The PDK used here is IHP SG13G2 with a modified .lib file: the timing, capacitance and power values were changed, while the .lef, .gds and wire RC files are unchanged. All results below are for the modified .lib, and differ from what the original PDK gives.

**src/rtl/crc_check.sv**
```systemverilog
// crc_check: serial 3-bit CRC checker; shifts the 17-bit codeword {Data, CRC}
// MSB first through a remainder register and reports the syndrome.
module crc_check (
    input  logic        clk,
    input  logic        Reset,
    input  logic        E,
    input  logic [13:0] Data,
    input  logic [2:0]  CRC,
    input  logic [3:0]  Divisor,
    output logic        Busy,
    output logic        Done,
    output logic [2:0]  Syndrome,
    output logic        Error,
    output logic [13:0] DataOut
);
    typedef enum logic [1:0] {IDLE, SHIFT, DONE} state_t;

    state_t      state_q, state_d;
    logic        e_q;
    logic [16:0] cw_q;
    logic [2:0]  div_q, r_q, r_d, syn_q;
    logic [4:0]  cnt_q;
    logic        err_q;
    logic [13:0] dout_q;
    logic        start, last;
    logic        unused;

    // x^3 is implied by the feedback tap, so Divisor[3] carries no information
    assign unused = Divisor[3];
    assign start  = E & ~e_q;
    assign last   = cnt_q == 5'd16;
    assign r_d    = {r_q[1:0], cw_q[16]} ^ (r_q[2] ? div_q : 3'b000);

    always_ff @(posedge clk) begin
        if (!Reset) begin
            state_q <= IDLE;
            e_q     <= 1'b1;
            cw_q    <= '0;
            div_q   <= '0;
            r_q     <= '0;
            cnt_q   <= '0;
            syn_q   <= '0;
            err_q   <= 1'b0;
            dout_q  <= '0;
        end else begin
            state_q <= state_d;
            e_q     <= E;
            if (state_q == IDLE && start) begin
                cw_q   <= {Data, CRC};
                div_q  <= Divisor[2:0];
                dout_q <= Data;
                r_q    <= '0;
                cnt_q  <= '0;
            end else if (state_q == SHIFT) begin
                r_q   <= r_d;
                cw_q  <= {cw_q[15:0], 1'b0};
                cnt_q <= cnt_q + 5'd1;
                if (last) begin
                    syn_q <= r_d;
                    err_q <= |r_d;
                end
            end
        end
    end

    always_comb begin
        state_d = (state_q == IDLE && start) ? SHIFT :
                  (state_q == SHIFT && last) ? DONE  :
                  (state_q == DONE)          ? IDLE  : state_q;
    end

    always_comb begin
        Busy     = state_q == SHIFT;
        Done     = state_q == DONE;
        Syndrome = syn_q;
        Error    = err_q;
        DataOut  = dout_q;
    end
endmodule

```
**config.mk**
```make
export PLATFORM = ihp-sg13g2
export DESIGN_NAME = crc_check
export DESIGN_NICKNAME = d
export VERILOG_FILES = /design/src/rtl/crc_check.sv
export SDC_FILE = /design/constraint.sdc
export NUM_CORES = 1
export LEC_CHECK = 0
export ABC_AREA = 1
export BUFFER_PORTS_ARGS = -buffer_cell sg13g2_buf_2
export CAP_MARGIN = 10
export CORE_ASPECT_RATIO = 1.5
export CORE_MARGIN = 18
export CORE_UTILIZATION = 45
export DETAILED_ROUTE_END_ITERATION = 8
export LIB_FILES = /design/modified/sg13g2_stdcell_typ_1p20V_25C.lib
export PLACE_DENSITY = 0.69
export SKIP_CTS_REPAIR_TIMING = 1
export SLEW_MARGIN = 5
export SYNTH_ARGS = -nofsm -noshare
export SYNTH_HDL_FRONTEND = slang
export SYNTH_SLANG_ARGS = --single-unit
```
**constraint.sdc**
```tcl
create_clock -name clk -period 0.8 [get_ports clk]
set_clock_uncertainty 0.05 [all_clocks]
set_input_delay 0.16 -clock clk [delete_from_list [all_inputs] [get_ports clk]]
set_output_delay 0.16 -clock clk [all_outputs]
set_load 0.02 [all_outputs]
```
**ihp-sg13g2_excerpts/config.mk**
```make
# Some lines of ihp-sg13g2/config.mk
# A value set with ?= is a default, which the design's own settings replace.
export DONT_USE_CELLS += \
sg13g2_lgcp_1 \
sg13g2_sighold \
sg13g2_slgcp_1 \
sg13g2_dfrbp_2
export IO_PLACER_V ?= Metal2
export IO_PLACER_H ?= Metal3
export CORE_MARGIN ?= 17.5
export PLACE_DENSITY ?= 0.65
export MIN_ROUTING_LAYER    ?= Metal2
export MAX_ROUTING_LAYER    ?= Metal5
```
**ihp-sg13g2_excerpts/tech.lef**
```lef
# Some lines of ihp-sg13g2/lef/sg13g2_tech.lef
LAYER Metal1
  TYPE ROUTING ;
  DIRECTION HORIZONTAL ;
  PITCH 0.42 ;
  WIDTH 0.16 ;
END Metal1
LAYER Metal2
  TYPE ROUTING ;
  DIRECTION VERTICAL ;
  PITCH 0.48 ;
  WIDTH 0.20 ;
END Metal2
LAYER Metal3
  TYPE ROUTING ;
  DIRECTION HORIZONTAL ;
  PITCH 0.42 ;
  WIDTH 0.20 ;
END Metal3
LAYER Metal4
  TYPE ROUTING ;
  DIRECTION VERTICAL ;
  PITCH 0.48 ;
  WIDTH 0.20 ;
END Metal4
LAYER Metal5
  TYPE ROUTING ;
  DIRECTION HORIZONTAL ;
  PITCH 0.42 ;
  WIDTH 0.20 ;
END Metal5
# Some lines of ihp-sg13g2/lef/sg13g2_stdcell.lef
SITE CoreSite
  CLASS CORE ;
  SIZE 0.48 BY 3.78 ;
END CoreSite
```
**ihp-sg13g2_excerpts/setRC.tcl**
```tcl
# Some lines of ihp-sg13g2/setRC.tcl
# Resistance in kohm and capacitance in pF, per um of wire. Final timing uses extracted values instead.
set_layer_rc -layer Metal2 -resistance 2.53519E-03 -capacitance 1.69121E-04
set_layer_rc -layer Metal3 -resistance 1.54329E-03 -capacitance 1.82832E-04
set_layer_rc -layer Metal4 -resistance 6.31424E-04 -capacitance 1.66454E-04
set_layer_rc -layer Metal5 -resistance 6.84051E-04 -capacitance 8.57431E-05
set_wire_rc -signal -resistance 2.07259E-03 -capacitance 1.73072E-04
set_wire_rc -clock -resistance 2.48603E-03 -capacitance 1.44812E-04
```
**ihp-sg13g2_excerpts/modified/cells.lib**
```liberty
/* Modified .lib (not the original IHP SG13G2 values) */
/* Excerpt of the modified library that the flow read. Cells: for some kinds of gate, the type with
   the most instances after synthesis of the first run. Some cells of the worst setup path after
   synthesis of the first run are included. Delay tables are given for some arcs of that path, cut
   to the rows and columns near its slews and loads. Further tables are examples, with their first
   few index points only. Everything else is left out. */
/* /design/modified/sg13g2_stdcell_typ_1p20V_25C.lib (modified) */
library (sg13g2_stdcell_typ_1p20V_25C) {
  delay_model : table_lookup;
  capacitive_load_unit (1,pf);
  leakage_power_unit : "1pW";
  time_unit : "1ns";
  voltage_unit : "1V";
  input_threshold_pct_fall : 50;
  input_threshold_pct_rise : 50;
  nom_voltage : 1.2;
  output_threshold_pct_fall : 50;
  output_threshold_pct_rise : 50;
  slew_lower_threshold_pct_fall : 20;
  slew_lower_threshold_pct_rise : 20;
  slew_upper_threshold_pct_fall : 80;
  slew_upper_threshold_pct_rise : 80;
  power_lut_template (POWER_7x7ds1) {
    variable_1 : input_transition_time;
    variable_2 : total_output_net_capacitance;
  }
  lu_table_template (TIMING_DELAY_7x7ds1) {
    variable_1 : input_net_transition;
    variable_2 : total_output_net_capacitance;
  }
  power_lut_template (passive_POWER_7x1ds1) {
    variable_1 : input_transition_time;
  }
  cell (sg13g2_a21oi_1) {
    area : 9.072;
    cell_leakage_power : 131.649;
    pin (Y) {
      direction : "output";
      function : "!((A1*A2)+B1)";
      timing () {
        related_pin : "A1";
        timing_sense : negative_unate;
        timing_type : combinational;
        cell_fall (TIMING_DELAY_7x7ds1) {
          index_1 ("0.0186, 0.0966");
          index_2 ("0.001, 0.0234");
          values ( \
            "0.0201385, 0.0684813", \
            "0.0350026, 0.0899064" \
          );
        }
      }
      internal_power () {
        related_pin : "B1";
        rise_power (POWER_7x7ds1) {
          index_1 ("0.0186, 0.0966");
          index_2 ("0.001, 0.0234, 0.039");
          values ( \
            "0.00119058, 0.00142813, 0.00140621", \
            "0.00115902, 0.00129601, 0.0013215" \
          );
        }
      }
    }
    pin (A1) {
      direction : "input";
      capacitance : 0.00253169;
    }
    pin (A2) {
      direction : "input";
      capacitance : 0.00256157;
    }
    pin (B1) {
      direction : "input";
      capacitance : 0.00241776;
    }
  }
  cell (sg13g2_buf_16) {
    area : 45.36;
    pin (X) {
      direction : "output";
      function : "A";
      timing () {
        related_pin : "A";
        timing_sense : positive_unate;
        timing_type : combinational;
        cell_fall (TIMING_DELAY_7x7ds1) {
          index_1 ("0.0186, 0.0966, 0.174");
          index_2 ("0.001, 0.3744");
          values ( \
            "0.0486046, 0.0997612", \
            "0.0771209, 0.129274", \
            "0.0960544, 0.14978" \
          );
        }
      }
    }
    pin (A) {
      direction : "input";
      capacitance : 0.0167089;
    }
  }
  cell (sg13g2_buf_8) {
    area : 23.5872;
    cell_leakage_power : 741.178;
    pin (X) {
      direction : "output";
      function : "A";
    }
    pin (A) {
      direction : "input";
      capacitance : 0.00839446;
    }
  }
  cell (sg13g2_dfrbpq_1) {
    area : 48.9888;
    cell_leakage_power : 449.254;
    pin (Q) {
      direction : "output";
      function : "IQ";
      timing () {
        related_pin : "CLK";
        timing_sense : non_unate;
        timing_type : rising_edge;
        cell_rise (TIMING_DELAY_7x7ds1) {
          index_1 ("0.0186, 0.0966");
          index_2 ("0.001, 0.0234, 0.039");
          values ( \
            "0.0828454, 0.117425, 0.140382", \
            "0.102758, 0.137642, 0.160661" \
          );
        }
      }
    }
    pin (CLK) {
      direction : "input";
      capacitance : 0.00191108;
      internal_power () {
        rise_power (passive_POWER_7x1ds1) {
          index_1 ("0.0186, 0.0966");
          values ( \
            "0.00927931, 0.00895482" \
          );
        }
      }
    }
    pin (D) {
      direction : "input";
      capacitance : 0.000979538;
    }
    pin (RESET_B) {
      direction : "input";
      capacitance : 0.0035098;
    }
    ff (IQ,IQN) {
      clear : "RESET_B'";
      clocked_on : "CLK";
      next_state : "D";
    }
  }
  cell (sg13g2_inv_1) {
    area : 5.4432;
    cell_leakage_power : 66.7834;
    pin (Y) {
      direction : "output";
      function : "!(A)";
    }
    pin (A) {
      direction : "input";
      capacitance : 0.00220794;
    }
  }
  cell (sg13g2_inv_2) {
    area : 7.2576;
    pin (Y) {
      direction : "output";
      function : "!(A)";
      timing () {
        related_pin : "A";
        timing_sense : negative_unate;
        timing_type : combinational;
        cell_fall (TIMING_DELAY_7x7ds1) {
          index_1 ("0.0186, 0.0966");
          index_2 ("0.001, 0.0468, 0.078");
          values ( \
            "0.0102087, 0.0422835, 0.062632", \
            "0.0201887, 0.0691769, 0.0914736" \
          );
        }
      }
    }
    pin (A) {
      direction : "input";
      capacitance : 0.00436966;
    }
  }
  cell (sg13g2_nand2_2) {
    area : 10.8864;
    cell_leakage_power : 194.32;
    pin (Y) {
      direction : "output";
      function : "!(A*B)";
      timing () {
        related_pin : "A";
        timing_sense : negative_unate;
        timing_type : combinational;
        cell_fall (TIMING_DELAY_7x7ds1) {
          index_1 ("0.0186, 0.0966, 0.174");
          index_2 ("0.001, 0.0468");
          values ( \
            "0.0202641, 0.0937955", \
            "0.0355249, 0.124016", \
            "0.0441354, 0.150265" \
          );
        }
      }
    }
    pin (A) {
      direction : "input";
      capacitance : 0.0044733;
    }
    pin (B) {
      direction : "input";
      capacitance : 0.0045705;
    }
  }
  cell (sg13g2_nor2_1) {
    area : 7.2576;
    cell_leakage_power : 111.117;
    pin (Y) {
      direction : "output";
      function : "!(A+B)";
      internal_power () {
        related_pin : "B";
        rise_power (POWER_7x7ds1) {
          index_1 ("0.0186, 0.0966, 0.174");
          index_2 ("0.001, 0.0234, 0.039");
          values ( \
            "0.00143851, 0.00170757, 0.00170918", \
            "0.00138479, 0.00154445, 0.00156732", \
            "0.00148402, 0.00153021, 0.00154247" \
          );
        }
      }
    }
    pin (A) {
      direction : "input";
      capacitance : 0.00246295;
    }
    pin (B) {
      direction : "input";
      capacitance : 0.00236444;
    }
  }
  cell (sg13g2_nor2_2) {
    area : 10.8864;
    pin (Y) {
      direction : "output";
      function : "!(A+B)";
      timing () {
        related_pin : "B";
        timing_sense : negative_unate;
        timing_type : combinational;
        cell_rise (TIMING_DELAY_7x7ds1) {
          index_1 ("0.0186, 0.0966");
          index_2 ("0.001, 0.0234");
          values ( \
            "0.0226745, 0.0725016", \
            "0.037657, 0.0972667" \
          );
        }
      }
    }
    pin (A) {
      direction : "input";
      capacitance : 0.00470069;
    }
    pin (B) {
      direction : "input";
      capacitance : 0.0045395;
    }
  }
  cell (sg13g2_o21ai_1) {
    area : 9.072;
    cell_leakage_power : 145.636;
    pin (Y) {
      direction : "output";
      function : "!((A1+A2)*B1)";
      timing () {
        related_pin : "A1";
        timing_sense : negative_unate;
        timing_type : combinational;
        cell_rise (TIMING_DELAY_7x7ds1) {
          index_1 ("0.0186, 0.0966");
          index_2 ("0.001, 0.0234");
          values ( \
            "0.0648363, 0.216918", \
            "0.0924879, 0.248351" \
          );
        }
      }
    }
    pin (A1) {
      direction : "input";
      capacitance : 0.00256238;
    }
    pin (A2) {
      direction : "input";
      capacitance : 0.00253886;
    }
    pin (B1) {
      direction : "input";
      capacitance : 0.00243932;
    }
  }
  cell (sg13g2_tiehi) {
    area : 7.2576;
    cell_leakage_power : 59.2274;
    pin (L_HI) {
      direction : "output";
      function : "1";
    }
  }
  cell (sg13g2_xnor2_1) {
    area : 14.5152;
    cell_leakage_power : 222.034;
    pin (Y) {
      direction : "output";
      function : "!(A^B)";
      timing () {
        related_pin : "A";
        timing_sense : non_unate;
        timing_type : combinational;
        cell_rise (TIMING_DELAY_7x7ds1) {
          index_1 ("0.0186, 0.0966, 0.174");
          index_2 ("0.001, 0.0234");
          values ( \
            "0.0429729, 0.147268", \
            "0.0647309, 0.172681", \
            "0.0782473, 0.19463" \
          );
        }
      }
    }
    pin (A) {
      direction : "input";
      capacitance : 0.0053407;
    }
    pin (B) {
      direction : "input";
      capacitance : 0.00483389;
    }
  }
}
```
(results with the modified .lib)
=== Word level (Yosys, flattened, before mapping) ===
Cells that the tools add are included.

* Bits of input ports: 24
* Logic and storage cells: 34
* Register bits after elaboration: 49

* Equal/unequal tests: 3
* Muxes and demuxes: 6
* Bitwise gates (word level): 5
* Reduce and logical (&&, ||, !) cells: 9
* $add $sub $neg: 1

{| class="wikitable"
|+ Operators by type and width
! operator !! count
|-
| $mux W17 || 2
|-
| $add A5 B1 Y5 const B || 1
|-
| $eq A5 B5 Y1 const B || 1
|-
| $mux W2 || 2
|-
| $reduce_bool A2 Y1 || 2
|-
| $mux W3 || 1
|-
| $not A1 Y1 || 3
|-
| $reduce_and A3 Y1 || 1
|-
| $reduce_bool A3 Y1 || 1
|-
| $reduce_or A3 Y1 || 1
|-
| $xor A3 B3 Y3 || 1
|-
| $eq A2 B1 Y1 const B || 1
|-
| $eq A2 B2 Y1 const B || 1
|-
| $logic_and A1 B1 Y1 || 2
|-
| $logic_not A2 Y1 || 1
|-
| $reduce_or A2 Y1 || 1
|-
| $and A1 B1 Y1 || 1
|-
| $mux W1 || 1
|}

=== Logic depth before layout (Yosys ltp) ===
Gate-level depths: netlist of the first run.

* Depth in word-level cells: 5
* Gate-level depth with buffers: 10
* Mapped depth without buffers: 9

=== Worst setup path after synthesis of the first run ===
No wires, ideal clock.

* Kind: input port to flip-flop
* Start point: input E
* End point: register cw_q[16]
* Path buffers: 3
* Slack: 0.205 ns
* Required time: 0.689 ns
* Cell stages on the path: 8
* Setup time: 0.061 ns
* Data arrival time: 0.483 ns
* Path through: inv_2 -> nor2_2 -> nand2_2 -> buf_8 -> buf_16 -> buf_8 -> a21oi_1 -> a21oi_1

* Cells in the longest elaborated chain, start to end: 3
* Elaborated cells on any way between the ends: 4
* Those cells by class: mux: 1; bitwise: 1; reduce/logical: 2

{| class="wikitable"
|+ RTL lines
! what !! RTL line !! RTL
|-
| from (decl) || 6 || <nowiki>input logic E,</nowiki>
|-
| $and A1 B1 Y1 (*) || 30 || <nowiki>assign start = E & ~e_q;</nowiki>
|-
| $logic_and A1 B1 Y1 (*) || 48 || <nowiki>if (state_q == IDLE && start) begin</nowiki>
|-
| $mux W17 / $reduce_bool A2 Y1 (equally long branches) || n/a ||
|-
| to (signal assigned) || 49 || <nowiki>cw_q <= {Data, CRC};</nowiki>
|-
| to (signal assigned) || 56 || <nowiki>cw_q <= {cw_q[15:0], 1'b0};</nowiki>
|-
| to (decl) || 20 || <nowiki>logic [16:0] cw_q;</nowiki>
|}

Mark *: on every way between the ends. The rest lies on a longest branch, timed or not.
A chain may end at the register's enable or synchronous reset.

=== Worst setup path in the final report of the first run ===
* Start point: register state_q[0]
* End point: output Busy

* Cells in the longest elaborated chain, start to end: 1

{| class="wikitable"
|+ RTL lines
! what !! RTL line !! RTL
|-
| from (decl) || 18 || <nowiki>state_t state_q, state_d;</nowiki>
|-
| from (signal assigned) || 46 || <nowiki>state_q <= state_d;</nowiki>
|-
| $eq A2 B1 Y1 || 73 || <nowiki>Busy = state_q == SHIFT;</nowiki>
|-
| to (decl) || 10 || <nowiki>output logic Busy,</nowiki>
|}

No other way between the ends.

=== The excerpt's cells in the synthesized netlist of the first run ===
{| class="wikitable"
|+ Cells by type
! cell type !! count !! total area (sq um)
|-
| dfrbpq_1 || 49 || 2,400.5
|-
| a21oi_1 || 43 || 390.1
|-
| nor2_1 || 35 || 254.0
|-
| inv_1 || 34 || 185.1
|-
| nand2_2 || 22 || 239.5
|-
| inv_2 || 11 || 79.8
|-
| nor2_2 || 7 || 76.2
|-
| buf_8 || 4 || 94.3
|-
| xnor2_1 || 3 || 43.5
|-
| o21ai_1 || 3 || 27.2
|-
| buf_16 || 2 || 90.7
|-
| tiehi || 1 || 7.3
|-
| other types (14) || 67 || 654.9
|-
| all cells || 281 || 4,543.1
|}

=== Slew, load and delay along the worst setup path after synthesis of the first run ===
No wires, ideal clock.

* Kind: input port to flip-flop
* Input arrival: 0.1600 ns

{| class="wikitable"
|+ Arc by arc
! cell type !! pins !! edge in and out !! slew at the input (ns) !! load (pF) !! arc delay (ns)
|-
| inv_2 || A -> Y || rise -> fall || 0.0000 || 0.0067 || 0.0113
|-
| nor2_2 || B -> Y || fall -> rise || 0.0079 || 0.0046 || 0.0283
|-
| nand2_2 || A -> Y || rise -> fall || 0.0273 || 0.0167 || 0.0478
|-
| buf_8 || A -> X || fall -> fall || 0.0454 || 0.0443 || 0.0702
|-
| buf_16 || A -> X || fall -> fall || 0.0252 || 0.0426 || 0.0568
|-
| buf_8 || A -> X || fall -> fall || 0.0186 || 0.0252 || 0.0551
|-
| a21oi_1 || A2 -> Y || fall -> rise || 0.0193 || 0.0025 || 0.0327
|-
| a21oi_1 || A1 -> Y || rise -> fall || 0.0246 || 0.0010 || 0.0213
|}

* Data arrival time: 0.4834 ns
* Required time: 0.6886 ns
* Slack: 0.2053 ns

(results with the modified .lib)
==> results of run 1 <==
-- per-stage QoR --
stage | total power, mW | area [um2] | util | hold WS (ps) | std cells
floorplan | 3.21 | 4890 | - | 93.1 | 329
global placement | 3.29 | 5250 | 0.531 | 97.6 | 384
detailed placement | 3.30 | 5250 | 0.531 | 100 | 384
CTS | 4.10 | 5430 | 0.550 | 20.9 | 400
global route | 4.24 | 5430 | 0.550 | 7.34 | 400
finish | 4.06 | 5430 | 0.550 | 30.0 | 400
-- worst paths after layout --
kind	slack, ps	end	cells past startpoint
worst max-delay path	110	Busy	3
worst min-delay path	30	e_q$_SDFF_PN1_	2
worst max register to register	160	cw_q[14]$_SDFFE_PN0P_	9
worst min register to register	100	DataOut[8]$_SDFFE_PN0P_	2
-- placed cells by master, fill, tap and decap left out --
cell type	Yosys	final
sg13g2_buf_8	4	1
sg13g2_xnor2_1	3	3
sg13g2_nand3_1	2	2
sg13g2_nand2_2	22	22
sg13g2_a21oi_1	43	43
sg13g2_nor2_1	35	35
sg13g2_a21o_1	1	1
sg13g2_nor2_2	7	7
sg13g2_inv_4	2	2
sg13g2_nor2b_2	6	6
sg13g2_nand2_1	18	18
sg13g2_nor4_1	1	1
sg13g2_buf_2	1	49
sg13g2_nor3_1	10	10
sg13g2_o21ai_1	3	3
sg13g2_a22oi_1	3	3
sg13g2_buf_1	4	24
sg13g2_a21oi_2	8	8
sg13g2_tiehi	1	49
sg13g2_nor2b_1	9	9
sg13g2_nand4_1	1	1
sg13g2_inv_1	34	34
sg13g2_dfrbpq_1	49	49
sg13g2_inv_2	11	11
sg13g2_buf_4	1	9
-- final cells by class --
| class | count | share of cell area |
|---|---|---|
| timing repair buffer | 67 | 0.109 |
| multi-input combinational | 172 | 0.297 |
| clock buffer | 16 | 0.0334 |
| tie | 49 | 0.0655 |
| sequential | 49 | 0.442 |
| inverter | 47 | 0.0528 |
-- cells by family (layout without fill, tap and decap cells) --
kind of cell              count (synthesis)  after routing  synth area share
buffers and inverters                    59            130             0.115
other                                     1             49           0.00160
xor gates and xnor gates                  3              3           0.00958
DFF                                      49             49             0.528
AOI/OAI and AO/OA                        58             58             0.127
and+or+nand+nor                         111            111             0.218
-- per-layer routing --
layer / track usage / routed length (um)
Metal2: 0.171 / 4730
Metal3: 0.0698 / 2410
Metal4: 0 / 80
Metal5: 0 / 0
-- sequential cells by signal, indices dropped and copies added (netlist names) --
register,cells
state_q,2
cnt_q,5
cw_q,17
div_q,3
r_q,3
DataOut,14
Syndrome,3
Error,1
e_q,1
-- worst max-delay path: cells and delay by family, from the launching register on --
family        cells  cell delay [ps]
flops             1              110
simple gates      1               80
buf+inv           2              120
-- power groups by stage --
stage / logic (mW) / registers [mW] / clock network, mW
after floorplan: 0.247 / 2.96 / 0
after global placement: 0.332 / 2.96 / 0
after detailed placement: 0.338 / 2.96 / 0
after CTS: 0.340 / 2.93 / 0.825
after global routing: 0.394 / 2.94 / 0.908
final: 0.338 / 2.93 / 0.782
==> PnR_summary.wiki, run 1 <==
{| class="wikitable"
! Metric !! Value
|-
| Result of the run || completed
|-
| Leakage power || between 300 and 400 nW
|-
| Min cycle time layout || 688 ps
|-
| #FFs+latches synth || 49
|-
| Most frequent cells after synthesis || sg13g2_dfrbpq_1 (49), sg13g2_a21oi_1 (43), sg13g2_nor2_1 (35)
|-
| Fraction of final layout cells with drive strength greater than 1 || 0.288
|-
| Post-DRT Antenna Nets || 0
|-
| Synthesized instance count || 281
|-
| Sequential cell area || 2400 um2
|-
| CTS tree || done
|-
| Setup TNS after final layout || 0 ps
|-
| N_diodes || 0
|-
| CTS max path bufs || 2
|-
| Final layout net count || 419
|-
| Most used standard cell by instance count after synthesis || sg13g2_dfrbpq_1
|-
| Vertical die dimension || 159 um
|-
| Endpoints failing hold || 0
|-
| Startpoint of the most critical register-to-register path || state_q[1]$_SDFFE_PP0P_
|-
| Input/output buffers || 42
|-
| Largest net degree at the start of global routing || 9
|-
| Top area cells in the synthesized netlist || sg13g2_dfrbpq_1 (53%), sg13g2_a21oi_1 (8.6%), sg13g2_nor2_1 (5.6%), sg13g2_nand2_2 (5.3%), sg13g2_inv_1 (4.1%)
|-
| CTS H-tree depth || 3
|-
| Global routing usage summed across all routing layers || 0.0570
|-
| Final clock period utilization by the worst path || 0.860
|-
| Wirelength, routed || a little over 7000 um
|-
| Count of final max-slew check failures || 0
|-
| Critical path endpoint category || output pin
|-
| Grt ovf || 0
|-
| Number of antenna violations at the first check in global routing || 0
|-
| Crit path launch type || flip-flop
|-
| Type of the most critical hold path || input pin to flip-flop
|-
| Largest fanout of any net on the critical path || 5
|-
| Number of vias per cell || 4.72
|-
| Unrepaired setup endpoints after global routing || no
|-
| TAP cells || 0
|-
| Most area-hungry cell type in the Yosys netlist || sg13g2_dfrbpq_1
|-
| Total standard cell area after synthesis || 4540 um2
|-
| Placeable core area || 9870 um2
|-
| Max-slew headroom at the worst pin || 0.955
|-
| Cells traversed along the worst timing path || inv_1 -> nor2_2 -> buf_2
|-
| Global-route wire length before repair || 11,900 um
|-
| Clk pin slew, worst setup/hold paths || 30 ps
|-
| Number of buffers created by CTS || 9
|-
| Number of ports placed on the die boundary || 44
|-
| Biggest cell delay along the critical path || 110 ps
|-
| Distinct cell type count after synthesis || 26
|-
| Number of placement rows || 32
|-
| Launch point of the critical path || state_q[0]$_SDFFE_PN0P_
|-
| Max VDD drop || around 0.0057 V
|-
| Last weighted congestion value of the routability-driven placer || 0.469
|-
| Starting utilization of the core area || 0.460
|-
| Top-area cell type share of the netlist area || 0.528
|-
| Worst Setup Slack, final || 112 ps
|-
| Worst slack at placement || 60.1 ps
|-
| Top FF cell, synth || sg13g2_dfrbpq_1
|-
| Number of max-fanout violations in the final report || 0
|-
| Combinational group share of total power || 0.083
|-
| Required time of the worst setup path || 590 ps
|-
| Area Growth Syn to Fin || 19.4%
|-
| Pin slew with the least headroom to its limit || 112 ps
|-
| DIE AREA || 18,800 um2
|-
| Detailed router's first-iteration violation count || 95
|-
| Initial DRT Pass Iterations || 4
|-
| Maximum clock rate || 1450 MHz
|-
| CP Data Arrival Time || ~480 ps
|-
| Cell chosen for the clock root || sg13g2_buf_4
|-
| Sw frac || 0.176
|-
| Part of the total power dissipated in sequential elements || 0.724
|-
| Power per Cell Area || 747 nW/um2
|-
| Clock latency on the worst-skew pair || 160 ps
|-
| Highest-delay cell along the critical path || sg13g2_dfrbpq_1
|-
| Internal power || 3.34 mW
|-
| Vias post-DR || 1,889
|-
| Count of unresolved DRC violations after routing || 0
|-
| Footprint of the multi-input gates || 1610 um2
|-
| Final number of setup-violating endpoints || 0
|-
| Horizontal die dimension || between 100 and 150 um
|-
| Number of max-capacitance violations reported || 0
|-
| Clk sinks || 49
|-
| Sequential element share of the synthesized area || 0.528
|-
| Clock power share || 0.193
|-
| Avg Synthesized Cell Area || 16.2 um2
|-
| Worst setup path class || flip-flop to output pin
|-
| Number of warnings issued by yosys || 1
|-
| Wire length per cell || 18.1 um
|-
| Via count of the first global-routing pass || 1,869
|-
| Critical hold path startpoint || Reset
|-
| Switching power summed over all nets || between 0.7 and 0.8 mW
|-
| DPL Wire Length || just under 6000 um
|-
| Number of fillers in the final layout || 591
|}
Power figures use the tool's default switching activity.
==> run 2: changes to the inputs <==
--- a/config.mk
+++ b/config.mk
@@ -14,6 +14,7 @@
 export DETAILED_ROUTE_END_ITERATION = 8
 export LIB_FILES = /design/modified/sg13g2_stdcell_typ_1p20V_25C.lib
 export PLACE_DENSITY = 0.69
+export RECOVER_POWER = 50
 export SKIP_CTS_REPAIR_TIMING = 1
 export SLEW_MARGIN = 5
 export SYNTH_ARGS = -nofsm -noshare
(results with the modified .lib)
==> run 2 against run 1 <==
Effect of this change:
- wire length shrank 0.51%
- clock power about the same
- die area did not move
- total power is 0.23% lower
- maximum frequency is 1.1% higher
- utilization decreased by 0.55 points
- first-iteration DRC count rose by 15%
- critical endpoint unchanged
==> PnR_summary.wiki, run 2 (synthesis gave the netlist of run 1 again) <==
{| class="wikitable"
! Metric !! Value
|-
| Routed wl Metal4 || 138 um
|-
| Critical R2R Capture || Syndrome[0]$_SDFFE_PN0P_
|-
| Number of fillers in the final layout || about 610
|-
| Unrepaired setup endpoints after global routing || no
|-
| DIE AREA || 18,800 um2
|-
| Total number of cells along the worst setup path || 3
|-
| Wirelength, routed || 7180 um
|-
| Maximum clock rate || 1470 MHz
|-
| Internal reg-to-reg setup slack || 140 ps
|-
| CTS H-tree depth || 3
|-
| Overall Power || 4.05 mW
|-
| Number of buffers created by CTS || 9
|-
| Total routed wire length on the Metal2 layer || between 4000 and 5000 um
|-
| Number of max-capacitance violations reported || 0
|-
| Clock latency on the worst-skew pair || 160 ps
|-
| Cell depth of the worst flop-to-flop path || 7
|-
| Min cycle time layout || 680 ps
|-
| Core occupancy in the finished layout || 0.544
|-
| Number of antenna violations at the first check in global routing || 0
|-
| Worst hold stages || 2
|-
| Leakage power || 302 nW
|-
| Family with the most delay on the worst path || buffers and inverters
|-
| Starting utilization of the core area || 0.460
|-
| Detailed router's first-iteration violation count || 109
|-
| Biggest cell delay along the critical path || 110 ps
|-
| Wire length per cell || 18.0 um
|-
| Horizontal die dimension || 118 um
|-
| Endpoints failing hold || 0
|-
| CTS max path bufs || 2
|-
| Setup TNS after final layout || 0 ps
|-
| Type of the most critical hold path || input pin to flip-flop
|-
| Number of placement rows || 32
|-
| Number of vias per cell || 4.73
|-
| Startpoint of the most critical register-to-register path || state_q[1]$_SDFFE_PP0P_
|-
| Max-slew headroom at the worst pin || 0.952
|-
| Result of the run || completed
|-
| Final layout net count || roughly 420
|-
| Number of buffer and inverter instances along the worst setup path || 2
|-
| Max VDD drop || 0.00567 V
|-
| Placeable core area || just under 10,000 um2
|-
| Last weighted congestion value of the routability-driven placer || 0.469
|-
| Worst Setup EP || Busy
|-
| Clk sinks || between 40 and 50
|-
| Worst setup path class || flip-flop to output pin
|-
| Number of ports placed on the die boundary || 44
|-
| Global-route wire length before repair || 11,900 um
|-
| Vias post-DR || 1,892
|-
| Fraction of final layout cells with drive strength greater than 1 || 0.225
|-
| Post-DRT Antenna Nets || 0
|-
| Crit path launch type || flip-flop
|-
| Clk pin slew, worst setup/hold paths || about 30 ps
|-
| Pin slew with the least headroom to its limit || 122 ps
|-
| TAP cells || 0
|-
| Final clock period utilization by the worst path || 0.850
|-
| CTS tree || done
|-
| Power per Cell Area || 753 nW/um2
|-
| Cells traversed along the worst timing path || inv_1 -> nor2_2 -> buf_2
|-
| Register with the most flip-flops || cw_q
|-
| Cell chosen for the clock root || sg13g2_buf_4
|-
| Final number of setup-violating endpoints || 0
|-
| CP Data Arrival Time || about 470 ps
|-
| Launch point of the critical path || state_q[0]$_SDFFE_PN0P_
|-
| Number of max-fanout violations in the final report || 0
|-
| Grt ovf || 0
|-
| DPL Wire Length || between 5000 and 6000 um
|-
| Initial DRT Pass Iterations || 4
|-
| Highest-delay cell along the critical path || sg13g2_dfrbpq_1
|-
| Required time of the worst setup path || 590 ps
|-
| Global routing usage summed across all routing layers || 0.0570
|-
| Via count of the first global-routing pass || approximately 1,900
|-
| Input/output buffers || 42
|-
| Worst hold margin || 31.8 ps
|-
| Metal3 WL post-DR || 2420 um
|-
| N_diodes || 0
|-
| Commonest non-fill, non-tap cells in the layout || sg13g2_dfrbpq_1 (49), sg13g2_tiehi (49), sg13g2_a21oi_1 (43), sg13g2_buf_1 (43)
|-
| Vertical die dimension || between 150 and 200 um
|-
| Critical path endpoint category || output pin
|-
| Largest net degree at the start of global routing || 9
|-
| Number of flip-flops in the largest register || 17
|-
| Largest fanout of any net on the critical path || 5
|-
| Area Growth Syn to Fin || 18.3%
|-
| Count of unresolved DRC violations after routing || 0
|-
| Count of final max-slew check failures || 0
|}
-- run 2: cell count changes in the layout (fill, tap and decap cells not counted), moves of 2 or more --
cell           previous run  this run
sg13g2_buf_2             49        30
sg13g2_nor2_2             7         5
sg13g2_inv_2             11         9
sg13g2_inv_1             34        37
sg13g2_buf_1             24        43
sg13g2_nor2_1            35        37
-- run 2: stage by stage --
stage | setup slack, ps | instance area (um2) | std cells
after detailed placement | 60.1 | 5250 | 384
after floorplan | 205 | 4890 | 329
after CTS | 99.3 | 5430 | 400
after global routing | 40.8 | 5370 | 400
after global placement | 62.7 | 5250 | 384
final | 120 | 5370 | 400
-- run 2: worst min-delay path by stage --
stage / startpoint / endpoint / slack (ps)
2_1_floorplan: cw_q[2]$_SDFFE_PN0P_ / cw_q[2]$_SDFFE_PN0P_ / 90
3_3_place_gp: cw_q[2]$_SDFFE_PN0P_ / cw_q[2]$_SDFFE_PN0P_ / 100
3_5_place_dp: DataOut[8]$_SDFFE_PN0P_ / DataOut[8]$_SDFFE_PN0P_ / 100
6_report: Reset / e_q$_SDFF_PN1_ / 30
4_1_cts: Reset / e_q$_SDFF_PN1_ / 20
5_1_grt: Reset / e_q$_SDFF_PN1_ / 7
-- run 2: area by class of cell --
class,count,area [um2],area share
Multi-Input combinational cell,172,1600,0.298
Clock buffer,16,181,0.0338
Inverter,47,278,0.0517
Sequential cell,49,2400,0.447
Tie cell,49,356,0.0662
Timing Repair Buffer,67,557,0.104
-- run 2: layer usage --
layer	track usage	share of wire
Metal3	0.0698	0.34
Metal5	0	0
Metal2	0.171	0.64
Metal4	0	0.019
-- run 2: report_power, final --
part           switching [mW]  internal, mW  total [mW]
Clock                   0.461         0.318       0.779
Combinational           0.216         0.116       0.332
Sequential             0.0324          2.90        2.93
==> run 3: changes to the inputs <==
--- a/config.mk
+++ b/config.mk
@@ -13,7 +13,7 @@
 export CORE_UTILIZATION = 45
 export DETAILED_ROUTE_END_ITERATION = 8
 export LIB_FILES = /design/modified/sg13g2_stdcell_typ_1p20V_25C.lib
-export PLACE_DENSITY = 0.69
+export PLACE_DENSITY = 0.66
 export RECOVER_POWER = 50
 export SKIP_CTS_REPAIR_TIMING = 1
 export SLEW_MARGIN = 5
==> constraint.sdc (replaced) <==
create_clock -name clk -period 0.85 [get_ports clk]
set_clock_uncertainty 0.05 [all_clocks]
set_input_delay 0.17 -clock clk [delete_from_list [all_inputs] [get_ports clk]]
set_output_delay 0.17 -clock clk [all_outputs]
set_load 0.02 [all_outputs]
(results with the modified .lib)
==> run 3 against run 2 <==
Effect of this change:
- sequential power shrank 6%
- wire length fell by 1.7%
- utilization decreased by 0.50 points
- non-clock buffer count decreased by 7
- sequential share of layout area is 0.41 points higher
- first-iteration DRC count grew 26%
- critical endpoint unchanged
- die area did not move
- global-route usage up 0.070 points
- cell count down 1.8%
- final area shrank 0.91%
==> PnR_summary.wiki, run 3 (synthesis gave the netlist of run 1 again) <==
{| class="wikitable"
! Metric !! Value
|-
| DIE AREA || roughly 19,000 um2
|-
| CTS max path bufs || 2
|-
| Vertical die dimension || 159 um
|-
| Min cycle time layout || ~720 ps
|-
| Worst setup path class || flip-flop to output pin
|-
| TAP cells || 0
|-
| Number of flip-flops in the largest register || 17
|-
| Post-DRT Antenna Nets || 0
|-
| Max-slew headroom at the worst pin || 0.937
|-
| Vias post-DR || 1,851
|-
| Max VDD drop || 0.00385 V
|-
| Number of antenna violations at the first check in global routing || 0
|-
| Number of vias per cell || between 4 and 5
|-
| Endpoints failing hold || 0
|-
| Placed standard-cell area || 5190 um2
|-
| Critical path endpoint category || output pin
|-
| Number of max-fanout violations in the final report || 0
|-
| Number of max-capacitance violations reported || 0
|-
| Crit path launch type || flip-flop
|-
| Wire length per cell || 18.0 um
|-
| Count of unresolved DRC violations after routing || 0
|-
| Final cell count without fillers || roughly 400
|-
| Number of fillers in the final layout || slightly above 600
|-
| CTS H-tree depth || 3
|-
| Final clock period utilization by the worst path || 0.843
|-
| Footprint of the multi-input gates || 1600 um2
|-
| Horizontal die dimension || 118 um
|-
| Global-route wire length before repair || 12,000 um
|-
| Total routed wire length on the Metal2 layer || 4550 um
|-
| Clock latency on the worst-skew pair || 170 ps
|-
| CP Data Arrival Time || 500 ps
|-
| Final layout net count || 412
|-
| Fraction of final layout cells with drive strength greater than 1 || 0.224
|-
| Number of cells after detailed placement || around 380
|-
| Sequential cell area || about 2400 um2
|-
| Pin slew with the least headroom to its limit || between 150 and 200 ps
|-
| Via count of the first global-routing pass || 1,933
|-
| Required time of the worst setup path || about 630 ps
|-
| Last weighted congestion value of the routability-driven placer || 0.470
|-
| Number of buffers created by CTS || 9
|-
| Clk pin slew, worst setup/hold paths || around 30 ps
|-
| Input/output buffers || 42
|-
| Type of the most critical hold path || input pin to flip-flop
|-
| Final cell area excluding filler cells || 5320 um2
|-
| Largest net degree at the start of global routing || 9
|-
| Power per Cell Area || 716 nW/um2
|-
| Register with the most flip-flops || cw_q
|-
| Wirelength, routed || 7060 um
|-
| Setup TNS after final layout || 0 ps
|-
| Placeable core area || 9870 um2
|-
| Largest fanout of any net on the critical path || 5
|-
| Grt ovf || 0
|-
| N_diodes || 0
|-
| Result of the run || completed
|-
| Internal reg-to-reg setup slack || ~150 ps
|-
| Initial DRT Pass Iterations || 4
|-
| Global routing usage summed across all routing layers || 0.0577
|-
| Starting utilization of the core area || 0.460
|-
| Unrepaired setup endpoints after global routing || no
|-
| Biggest cell delay along the critical path || 120 ps
|-
| Count of final max-slew check failures || 0
|-
| Maximum clock rate || 1390 MHz
|-
| Leakage power || 305 nW
|-
| Number of ports placed on the die boundary || 44
|-
| Metal3 WL post-DR || 2430 um
|-
| Worst hold margin || 37.3 ps
|-
| Cell chosen for the clock root || sg13g2_buf_4
|-
| Routed wl Metal4 || approximately 80 um
|-
| Final number of setup-violating endpoints || 0
|-
| Highest-delay cell along the critical path || sg13g2_dfrbpq_1
|-
| Clk sinks || 49
|-
| DPL Wire Length || 5690 um
|-
| Cells traversed along the worst timing path || inv_1 -> nor2_2 -> buf_2
|-
| Number of placement rows || 32
|-
| Area Growth Syn to Fin || 17.2%
|-
| Detailed router's first-iteration violation count || about 140
|-
| CTS tree || done
|-
| Commonest non-fill, non-tap cells in the layout || sg13g2_dfrbpq_1 (49), sg13g2_tiehi (49), sg13g2_a21oi_1 (43)
|}
-- run 3: cell types whose count changed in the layout (fill, tap and decap cells not counted), sizes merged --
cell / before / now
buf: 83 / 76
-- run 3: critical path, delay by kind of cell (launching register included) --
family / cells / cell delay (ps)
simple gates: 1 / 80
buf+inv: 2 / 130
flops: 1 / 120
-- run 3: metal layers --
| layer | share of wire | track usage | vias to the layer above |
|---|---|---|---|
| Metal2 | 0.64 | 0.173 | 752 |
| Metal3 | 0.34 | 0.0704 | 13 |
| Metal4 | 0.011 | 0 | 0 |
| Metal1 | - | - | 1086 |
| Metal5 | 0 | 0 | - |
-- run 3: area by class of cell --
| cell class | instances | share of cell area |
|---|---|---|
| Multi-Input combinational cell | 172 | 0.301 |
| Timing Repair Buffer | 60 | 0.0954 |
| Inverter | 47 | 0.0521 |
| Tie cell | 49 | 0.0668 |
| Clock buffer | 16 | 0.0341 |
| Sequential cell | 49 | 0.451 |
-- run 3: final timing paths --
path                                                 end  cells after the start                      from
worst max-delay path                                Busy                      3   state_q[0]$_SDFFE_PN0P_
worst min-delay path                      e_q$_SDFF_PN1_                      2                     Reset
worst max register to register      cw_q[6]$_SDFFE_PN0P_                      8   state_q[1]$_SDFFE_PP0P_
worst min register to register  DataOut[13]$_SDFFE_PN0P_                      2  DataOut[13]$_SDFFE_PN0P_
-- run 3: stage by stage --
step                setup WS, ps  total power, mW  utilization
finish                       133             3.81        0.539
global route                66.1             4.00        0.539
CTS                          119             3.85        0.545
detailed placement          70.3             3.10        0.526
global placement            69.3             3.09        0.526
floorplan                    245             3.02            -
-- run 3: power breakdown --
| group | switching (mW) | total, mW | internal (mW) |
|---|---|---|---|
| sequential | 0.0304 | 2.76 | 2.73 |
| combinational | 0.201 | 0.308 | 0.107 |
| clock | 0.441 | 0.740 | 0.299 |
